==> src/rtl/can_crc_seq.sv <==
// ---------------------------------------------------------------------------
// can_crc_seq
// CAN CRC-15 sequencer. The block accumulates the CRC over the destuffed
// frame bits from SOF through the end of the data field. In TX mode it then
// serializes the 15-bit CRC MSB first. In RX mode it compares the 15 received
// CRC bits against the computed value. A one-cycle done pulse reports the
// result on crc_ok.
//
// Ports
//   clk           rising-edge clock
//   rst           synchronous, active-high reset; overrides every other input
//   start         one-cycle frame start; accepted only in IDLE
//   mode          1 = TX (generate/serialize), 0 = RX (check); sampled with start
//   cov_len[7:0]  number of covered bits; sampled with start
//   bit_in        destuffed frame bit, qualified by bit_valid
//   bit_valid     bit strobe; also advances the TX CRC bit slot
//   abort         level; returns any busy state to IDLE without a done pulse
//   busy          high in every state except IDLE
//   crc_out_bit   TX CRC bit, MSB first (meaningful while crc_out_valid)
//   crc_out_valid high only while serializing the TX CRC
//   crc_value     CRC over the covered bits; held until the next accepted start
//   done          one-cycle completion pulse
//   crc_ok        pass/fail result, valid while done is high
// ---------------------------------------------------------------------------
module can_crc_seq (
    input  logic        clk,
    input  logic        rst,
    input  logic        start,
    input  logic        mode,
    input  logic [7:0]  cov_len,
    input  logic        bit_in,
    input  logic        bit_valid,
    input  logic        abort,
    output logic        busy,
    output logic        crc_out_bit,
    output logic        crc_out_valid,
    output logic [14:0] crc_value,
    output logic        done,
    output logic        crc_ok
);

    localparam logic [14:0] CRC_POLY = 15'h4599;

    typedef enum logic [2:0] {
        S_IDLE,
        S_ACCUM,
        S_TX_CRC,
        S_RX_CRC,
        S_DONE
    } state_t;

    state_t      state_q;
    logic [14:0] crc_q;        // running CRC during ACCUM
    logic [14:0] shift_q;      // CRC being serialized or compared
    logic [7:0]  cnt_q;        // covered-bit count, then CRC-bit count
    logic        err_q;        // sticky RX compare error
    logic        mode_q;
    logic [7:0]  len_q;
    logic [14:0] crc_value_q;

    logic [14:0] crc_d;        // CRC after absorbing bit_in
    logic [7:0]  cnt_d;        // counter plus one

    always_comb begin
        crc_d = {crc_q[13:0], 1'b0};
        if (crc_q[14] ^ bit_in) begin
            crc_d = {crc_q[13:0], 1'b0} ^ CRC_POLY;
        end
        cnt_d = cnt_q + 8'd1;
    end

    always_ff @(posedge clk) begin
        if (rst) begin
            state_q     <= S_IDLE;
            crc_q       <= '0;
            shift_q     <= '0;
            cnt_q       <= '0;
            err_q       <= 1'b0;
            mode_q      <= 1'b0;
            len_q       <= '0;
            crc_value_q <= '0;
        end else if (state_q != S_IDLE && abort) begin
            // Frame dropped; crc_value deliberately keeps its prior contents.
            state_q <= S_IDLE;
        end else begin
            case (state_q)
                S_IDLE: begin
                    // abort in IDLE swallows a coincident start
                    if (start && !abort) begin
                        crc_q  <= '0;
                        cnt_q  <= '0;
                        err_q  <= 1'b0;
                        mode_q <= mode;
                        len_q  <= cov_len;
                        if (cov_len == 8'd0) begin
                            // Empty coverage: the CRC of nothing is zero.
                            crc_value_q <= '0;
                            shift_q     <= '0;
                            state_q     <= mode ? S_TX_CRC : S_RX_CRC;
                        end else begin
                            state_q <= S_ACCUM;
                        end
                    end
                end

                S_ACCUM: begin
                    if (bit_valid) begin
                        crc_q <= crc_d;
                        if (cnt_d == len_q) begin
                            crc_value_q <= crc_d;
                            shift_q     <= crc_d;
                            cnt_q       <= '0;
                            state_q     <= mode_q ? S_TX_CRC : S_RX_CRC;
                        end else begin
                            cnt_q <= cnt_d;
                        end
                    end
                end

                S_TX_CRC, S_RX_CRC: begin
                    if (bit_valid) begin
                        if (state_q == S_RX_CRC && bit_in != shift_q[14]) begin
                            err_q <= 1'b1;
                        end
                        shift_q <= {shift_q[13:0], 1'b0};
                        if (cnt_q == 8'd14) begin
                            cnt_q   <= '0;
                            state_q <= S_DONE;
                        end else begin
                            cnt_q <= cnt_d;
                        end
                    end
                end

                S_DONE: begin
                    state_q <= S_IDLE;
                end

                default: begin
                    state_q <= S_IDLE;
                end
            endcase
        end
    end

    // Outputs decode the state register. They are forced low while rst is
    // held, so reset wins even before the first clock edge.
    assign busy          = !rst && (state_q != S_IDLE);
    assign crc_out_valid = !rst && (state_q == S_TX_CRC);
    assign crc_out_bit   = !rst && (state_q == S_TX_CRC) && shift_q[14];
    assign done          = !rst && (state_q == S_DONE);
    assign crc_ok        = !rst && (state_q == S_DONE) && (mode_q || !err_q);
    assign crc_value     = rst ? 15'h0000 : crc_value_q;

endmodule
==> config.mk <==
export PLATFORM = asap7
export DESIGN_NAME = can_crc_seq
export DESIGN_NICKNAME = d
export VERILOG_FILES = /design/src/rtl/can_crc_seq.sv
export SDC_FILE = /design/constraint.sdc
export NUM_CORES = 1
export LEC_CHECK = 0
export BUFFER_PORTS_ARGS = -buffer_cell BUFx2_ASAP7_75t_R
export CORE_MARGIN = 2
export CORE_UTILIZATION = 35
export CORNER = WC
export CTS_BUF_LIST = BUFx8_ASAP7_75t_R
export DETAILED_ROUTE_END_ITERATION = 10
export GPL_TIMING_DRIVEN = 0
export SETUP_SLACK_MARGIN = 50.0
export SYNTH_ARGS = -nofsm -noshare
export SYNTH_HDL_FRONTEND = slang
export SYNTH_SLANG_ARGS = --single-unit
==> constraint.sdc <==
# times in ps, capacitances in fF
create_clock -name clk -period 790 [get_ports clk]
set_input_delay 79 -clock clk [delete_from_list [all_inputs] [get_ports clk]]
set_output_delay 79 -clock clk [all_outputs]
set_load 2 [all_outputs]
Word-level counts from Yosys, hierarchy flattened
Index checks and enable logic that the tools add are counted.

Bits in latches: 0. Logic and storage cells: 84. RAM bits: 0. Memories kept: 0. ROM bits: 0. Output and inout bits: 20. Bits in registers: 66.

Divide/modulo/power cells: 0. Reduce and logical (&&, ||, !) cells: 27. Bitwise operators: 3. Add/sub/neg operators: 1. Multiplexer cells: 31. Equality and inequality tests: 14. Order comparisons: 0. Multiply operators: 0. Shift-type cells: 0.

Operators by type and width (count): two-way mux 15 bit (9); one-hot mux 15 bit (2 select lines) (2); one-hot mux 15 bit (3 select lines) (1); two-way mux 8 bit (5); one-hot mux 8 bit (3 select lines) (1); two-way mux 3 bit (5); AND reduction 5 bit (3); != test 2 bit (second input constant) (7); one-hot mux 3 bit (3 select lines) (1); adder 8 x 1 -> 8 bit (second input constant) (1); == test 8 x 4 -> 1 bit (second input constant) (1); == test 8 bit (1); logical AND 1 bit (8); zero test 8 bit (1); inverter 7 bit (1); AND reduction 7 bit (1); == test 3 x 2 -> 1 bit (second input constant) (2); AND reduction 6 bit (1); nonzero test 3 bit (2); two-way mux 1 bit (5); AND reduction 4 bit (1); nonzero test 2 bit (2); OR reduction 2 bit (2); == test 3 x 1 -> 1 bit (second input constant) (1); 10 further kinds (12).

Depth between registers and ports, before layout
Gate-level depths: netlist of the first run.

Word-level depth: 5. Gate-level depth with buffers: 12. Depth with buffers taken out: 7.

Worst setup path before layout of the first run
No wires, ideal clock.

Path kind: flip-flop to flip-flop. From: reg cnt_q[1]. To: reg crc_value_q[5]. Setup time: 9.3 ps. Buffers on the path: 4. Required time: 780.7 ps. Arrival time: 583.4 ps. Cell stages (with the launch flop): 12. Path slack: 197.3 ps. Cell sequence: DFFHQNx1 -> BUFx6f -> OR5x1 -> BUFx6f -> OR2x2 -> BUFx6f -> OR4x1 -> AO32x1 -> OA21x2 -> OR3x2 -> BUFx6f -> AO21x2.

Cells in the longest elaborated chain, start to end: 4.

Ends and longest elaborated chain: start: declaration (line 55) `logic [7:0] cnt_q;`; start signal: assignment (line 115) `cnt_q <= cnt_d;`; start signal: assignment (line 130) `cnt_q <= cnt_d;`; adder 8 x 1 -> 8 bit (line 69) `cnt_d = cnt_q + 8'd1;`; == test 8 bit (line 109) `if (cnt_d == len_q) begin`; != test 2 bit (no line); AND reduction 6 bit (no line); end signal: assignment (line 110) `crc_value_q <= crc_d;`; end: declaration (line 59) `logic [14:0] crc_value_q;`.

Every way passes these cells. A chain may end at the register's enable or synchronous reset.

Worst setup path after layout of the first run
From: reg cnt_q[2]. To: reg crc_value_q[12].

Same word-level chain as after synthesis.

==> results.py, run 1 <==
metrics = {
    "drt": {
        "m4_length_um": 88,
        "num_vias": 4076,
        "m2_length_um": 534,
        "initialDrtViolationCount": 96,
        "wl_per_cell_um": 2.07,
        "m3_length_um": 551,
        "route.detailed.drc": 0,
        "ant_nets": 0,
        "drtPass1Iterations": 3,
        "routed_via_density": 6.96,
        "wirelength_um": 1210,
    },
    "worst_setup_path": {
        "cp_top_family": "simple AND/OR/NAND/NOR gates",
        "arrival_ps": 704,
        "path_max_fanout": 10,
        "crit_type": "reg2reg",
        "cp_slowest_stage_delay_ps": 108,
        "worst_r2r_endpoint": "crc_value_q[12]",
        "crit_top_cell": "BUFx6f",
        "crit_required_ps": 861,
        "r2r_slack_ps": 157,
        "slowest_stage": "DFFHQNx1",
        "worst-path-buf-inv": 3,
        "crit-reg2reg-launch": "cnt_q[2]",
        "endpoint": "crc_value_q[12]",
        "path_cells": "OR5x1 -> BUFx6f -> OR2x2 -> BUFx6f -> OR4x1 -> AO32x1 -> OA21x2 -> OR3x2 -> BUFx6f -> AO21x2",
        "worstRegToRegCells": 10,
        "cp-end-kind": "flip-flop",
        "crit_cells": 10,
        "startpoint_type": "flip-flop",
        "critPathLaunch": "cnt_q[2]",
    },
    "status": {
        "status": "completed",
    },
    "cts": {
        "cts_root_buf": "BUFx8",
        "clockBufferDepth": 2,
        "hold_buffers": 0,
        "cts.sinks": 66,
        "htree_levels": 3,
        "cts.clk_slew.worst_paths_ps": 21,
        "cts_tree": "built",
        "cts_setup_buffers": 0,
        "clk_latency_ps": 76,
        "cts_resized": 0,
        "cts_buffers": 9,
    },
    "sta": {
        "fin_setup_tns_ps": 0,
        "setup_viol": 0,
        "fin_crit_sh_pct": 80.1,
        "tightest_slew_ps": 148,
        "min_period_ps": 633,
        "timing.fmax_ghz": 1.58,
        "hold_violations": 0,
        "finalMaxSlewViolations": 0,
        "slew_headroom_pct": 53.6,
        "rsz0062_at_grt": "false",
        "finClkSkew_ps": 4.44,
    },
    "global_routing": {
        "grt_pass1_vias": 3699,
        "grt_overflow": 0,
        "grt_max_degree": 12,
        "grt_pass1_wl_um": 1900,
        "track_usage_pct": 5.24,
    },
    "cells_and_area": {
        "area_growth_pct": 12.8,
        "fillers": 783,
        "drive_gt1_share_pct": 40.9,
        "multiInputGateArea_sq_um": 30.5,
        "seq_area_sq_um": 19.2,
        "diodes": 0,
        "layout.nets": 505,
    },
    "die": {
        "core_sq_um": 156,
        "die_w_um": 16.7,
        "rows": 46,
        "start_util_pct": 36.0,
        "ioPinCount": 35,
        "die_height_um": 16.7,
        "die-area_sq_um": 278,
    },
    "pwr": {
        "p_comb_share_pct": 46.9,
        "leakage_nw": 795,
        "p_total_w": 0.000339,
        "power_density_mw_per_mm2": 5340,
        "seq_power_share_pct": 33.9,
        "peakVddDrop_v": 0.00112,
        "p_sw_w": 0.000123,
        "clock_power_share_pct": 19.2,
        "internal-power_w": 0.000215,
        "power_switching_share_pct": 36.4,
    },
    "synthesis": {
        "synth_nets": 461,
        "synth_seq_cells": 66,
        "synthFlopType": "DFFHQNx1",
        "async_flop_share_pct": 0,
        "synth_commonest_cells": "DFFHQNx1, BUFx2, INVx1, OA211x2, NOR2x1",
        "synth_cells": 446,
        "synth_area_leaders": "DFFHQNx1, OA211x2, BUFx2",
        "yosysMostFrequentCell": "DFFHQNx1",
        "synth.top_cell.area_share_pct": 34.2,
        "synth_largest_area_cell": "DFFHQNx1",
        "ys_seq_area_share_pct": 34.2,
        "syn_avg_cell_area_sq_um": 0.126,
        "yosys_warnings": 1,
        "synth.distinct_cells": 33,
        "syn_area_sq_um": 56.3,
    },
    "flow_run": {
        "maxCapViolations": 0,
    },
    "placement": {
        "io_buffers": 33,
        "dp_hpwl_um": 920,
        "routabilityCongestion": 0.569,
    },
    "min_path": {
        "hold_class": "in2reg",
    },
}
tightest hold or removal path, cell delays in order:
cell,delay (ps)
BUFx2,24
OA211x2,46
BUFx2,29
per-layer routing:
metal | vias up | part of all wire, % | track usage, %
M7 | - | 0 | 0
M6 | 0 | 0 | 0
M5 | 0 | 3.2 | 2.07
M4 | 35 | 7.2 | 1.11
M3 | 194 | 45 | 9.63
M2 | 2205 | 44 | 12.8
M1 | 1642 | - | -
cell families after synthesis:
logic type | Yosys count | share of synthesized area [%]
AO/OA/AOI/OAI | 123 | 26.5
XOR/XNOR | 14 | 3.99
buffers and inverters | 100 | 11.7
flip-flops | 66 | 34.2
AND/OR/NAND/NOR | 143 | 23.7
stage by stage:
step | util, % | hold WS [ps] | worst slack [ps] | cell area, sq um | instances
detailed placement | 39.3 | 87.9 | 158 | 61.4 | 571
global placement | 39.3 | 87.2 | 162 | 61.4 | 571
global route | 40.6 | 81.2 | 133 | 63.5 | 586
floorplan | - | 84.4 | 197 | 56.3 | 446
CTS | 40.6 | 81.6 | 157 | 63.5 | 586
finish | 40.6 | 82.8 | 157 | 63.5 | 586
layout by cell type (no fill, tap or decap), drive strengths merged, types with 6 or more instances in the layout:
cell type  instances
AOI211             9
OR4                8
BUF              104
AOI221            12
NAND2             26
AND4              18
AND3              19
OA211             36
DFFHQN            66
XNOR2             13
AO21              37
NOR2              29
OA21              14
INV               44
OR2                6
AND2              12
OR3               17
worst min-delay path by stage:
stage | from | end | cells past startpoint
final | cov_len[3] | len_q[3] | 3
after global routing | cov_len[4] | len_q[4] | 3
after CTS | cov_len[3] | len_q[3] | 3
after detailed placement | shift_q[9] | shift_q[9] | 1
after global placement | shift_q[4] | shift_q[4] | 1
after floorplan | shift_q[10] | shift_q[10] | 1
cell type report:
cell class	count	area share (%)
inverters	39	2.69
multi-input cells	280	48.0
clock inverters	5	0.574
plain buffers	61	7.65
flip-flops and latches	66	30.3
well taps	92	4.23
repair buffers	33	3.79
clock buffers	10	2.76
power groups by stage:
stage               registers [W]  logic (W)  clock network, W
global placement         0.000118   0.000157                 0
CTS                      0.000115   0.000158         0.0000657
floorplan                0.000116   0.000138                 0
finish                   0.000115   0.000159         0.0000649
detailed placement       0.000118   0.000158                 0
global route             0.000116   0.000167         0.0000684
sequential cells by signal, summed over array words and instances (netlist names):
signal,count
state_q,3
crc_value_q,15
len_q,8
err_q,1
shift_q,15
cnt_q,8
mode_q,1
crc_q,15
Note: power is estimated with default switching activity, not from simulation.
==> run 2, diff against run 1 <==
- clock period: 790 -> 520 ps (I/O delays scaled with it)
==> run 2 against run 1 <==
The run now ends with negative setup slack unresolved. Count of clock-buffer cells in the layout shrank 1. Largest cell class unchanged. Maximum frequency increased by 7.1%. Highest routed layer unchanged. Clock power rose by 52%. Cell area rose by 6.5%. Combinational power rose by 87%. Register-to-register slack worse by 230 ps. Sequential power up 51%.
==> results.py, run 2 (synthesis results as in run 1) <==
metrics = {
    "cells_and_area": {
        "final_common_cell": "BUFx2",
        "diodes": 0,
        "instances_no_fill": 614,
        "layout.nets": 532,
        "fin_area_sq_um": 67.6,
        "area_growth_pct": 20.1,
        "layout_common_cells": "BUFx2, DFFHQNx1, INVx1, OA211x2, NOR2x1",
        "post-route-util_pct": 43.3,
        "top_regs": "crc_q x15, crc_value_q x15, shift_q x15",
        "drive_gt1_share_pct": 44.8,
    },
    "pwr": {
        "power_switching_share_pct": 35.9,
        "internal-power_w": 0.000365,
        "clock_power_share_pct": 17.3,
        "leakage_nw": 903,
        "p_sw_w": 0.000205,
        "peakVddDrop_v": 0.00178,
        "p_comb_share_pct": 52.2,
        "seq_power_share_pct": 30.6,
        "power_density_mw_per_mm2": 8440,
    },
    "placement": {
        "placed_area_sq_um": 61.5,
        "routabilityCongestion": 0.579,
        "dp_hpwl_um": 910,
        "io_buffers": 33,
        "placed_cells": 571,
    },
    "die": {
        "core_sq_um": 156,
        "die_w_um": 16.7,
        "rows": 46,
        "die_height_um": 16.7,
        "ioPinCount": 35,
        "start_util_pct": 36.0,
        "die-area_sq_um": 278,
    },
    "sta": {
        "tightest_slew_ps": 130,
        "min_period_ps": 591,
        "finClkSkew_ps": 4.68,
        "hold_violations": 0,
        "fin_crit_sh_pct": 114,
        "finalMaxSlewViolations": 0,
        "fin_setup_tns_ps": -2491,
        "timing.fmax_ghz": 1.69,
        "holdWs_ps": 54.1,
        "fin_ws_ps": -71.1,
        "rsz0062_at_grt": "true",
        "slew_headroom_pct": 59.4,
        "setup_viol": 40,
    },
    "cts": {
        "cts.sinks": 66,
        "cts_root_buf": "BUFx8",
        "htree_levels": 3,
        "clockBufferDepth": 2,
        "cts_buffers": 9,
        "clk_latency_ps": 77,
        "cts_tree": "built",
        "cts.clk_slew.worst_paths_ps": 23,
    },
    "worst_setup_path": {
        "cp_slowest_stage_delay_ps": 81,
        "slowest_stage": "DFFHQNx1",
        "startpoint_type": "flip-flop",
        "cp-end-kind": "flip-flop",
        "path_max_fanout": 5,
        "crit-reg2reg-launch": "cnt_q[0]",
        "worst_r2r_endpoint": "crc_value_q[11]",
        "worstRegToRegCells": 11,
        "crit_type": "reg2reg",
        "crit_required_ps": 592,
        "r2r_slack_ps": -71,
        "arrival_ps": 663,
        "crit_top_cell": "BUFx6f",
        "path_cells": "BUFx6f -> OR5x1 -> BUFx6f -> OR2x2 -> BUFx6f -> OR4x1 -> AO32x1 -> OA21x2 -> OR3x2 -> BUFx6f -> AO21x2",
    },
    "global_routing": {
        "grt_pass1_wl_um": 2000,
        "grt_pass1_vias": 3890,
        "grt_overflow": 0,
        "track_usage_pct": 5.54,
        "grt_max_degree": 13,
    },
    "drt": {
        "ant_nets": 0,
        "initialDrtViolationCount": 98,
        "route.detailed.drc": 0,
        "wl_per_cell_um": 2.08,
        "wirelength_um": 1280,
        "drtPass1Iterations": 4,
        "num_vias": 4289,
        "routed_via_density": 6.99,
    },
    "status": {
        "violations": "negative setup slack",
        "status": "complete, but fails checks",
    },
    "min_path": {
        "min_path_cells": 3,
        "hold_path_end": "len_q[7]",
        "hold_start": "cov_len[7]",
        "hold_class": "in2reg",
    },
    "flow_run": {
        "maxCapViolations": 0,
    },
}
[run 2: changes by cell type in the layout (fill, tap and decap cells not counted), sizes merged]
| cell | before | now |
|---|---|---|
| BUF | 104 | 130 |
| INV | 44 | 46 |
[run 2: per-stage QoR]
step           setup WS, ps  power [W]
3_3_place_gp          -98.7   0.000419
4_1_cts               -79.3   0.000553
2_1_floorplan         -63.5   0.000389
5_1_grt               -88.3   0.000591
6_report              -71.1   0.000570
3_5_place_dp           -101   0.000421
[run 2: how the worst max path moves through the flow]
stage	startpoint	depth (start not counted)	slack (ps)	to
global route	cnt_q[0]	11	-88	crc_value_q[5]
floorplan	cnt_q[0]	11	-63	crc_value_q[5]
global placement	cnt_q[2]	10	-99	crc_value_q[12]
CTS	cnt_q[1]	11	-79	crc_value_q[5]
detailed placement	cnt_q[2]	10	-101	crc_value_q[11]
finish	cnt_q[0]	11	-71	crc_value_q[11]
[run 2: power by group through the flow]
stage	sequential, W	combinational (W)	clock (W)
floorplan	0.000177	0.000212	0
global placement	0.000179	0.000241	0
detailed placement	0.000179	0.000242	0
CTS	0.000174	0.000279	0.0000999
global route	0.000176	0.000311	0.000104
finish	0.000174	0.000297	0.0000986
[run 2: timing repair]
| item | 4_1_cts | 5_1_grt |
|---|---|---|
| endpoints found under the setup margin | 53 | 55 |
| cloned | 5 | 0 |
| gates resized for setup | 29 | 15 |
| setup buffers | 18 | 4 |
| pin swaps | 14 | 9 |
| hold buffers | 0 | 0 |
[run 2: area by class of cell]
cell class	count	area, sq um
Fill cell	810	88.7
Multi-Input combinational cell	280	30.8
Sequential cell	66	19.2
Buffer	61	5.60
Timing Repair Buffer	60	5.41
Tap cell	92	2.68
Inverter	39	1.72
Clock buffer	9	1.57
Clock inverter	7	0.539
[run 2: worst max-delay path, delay by kind of cell (launching register included)]
| family | cells | cell delay [ps] |
|---|---|---|
| buffers and inverters | 4 | 130 |
| AND/OR/NAND/NOR | 4 | 226 |
| AO/OA/AOI/OAI | 3 | 146 |
| flip-flops | 1 | 81 |
[run 2: layer usage]
| layer | vias to the layer above | routed length (um) | global-route usage, % |
|---|---|---|---|
| M1 | 1697 | - | - |
| M2 | 2357 | 550 | 13.1 |
| M3 | 206 | 574 | 10.1 |
| M4 | 29 | 106 | 1.64 |
| M5 | 0 | 44 | 2.24 |
| M6 | 0 | 0 | 0 |
| M7 | - | 0 | 0 |
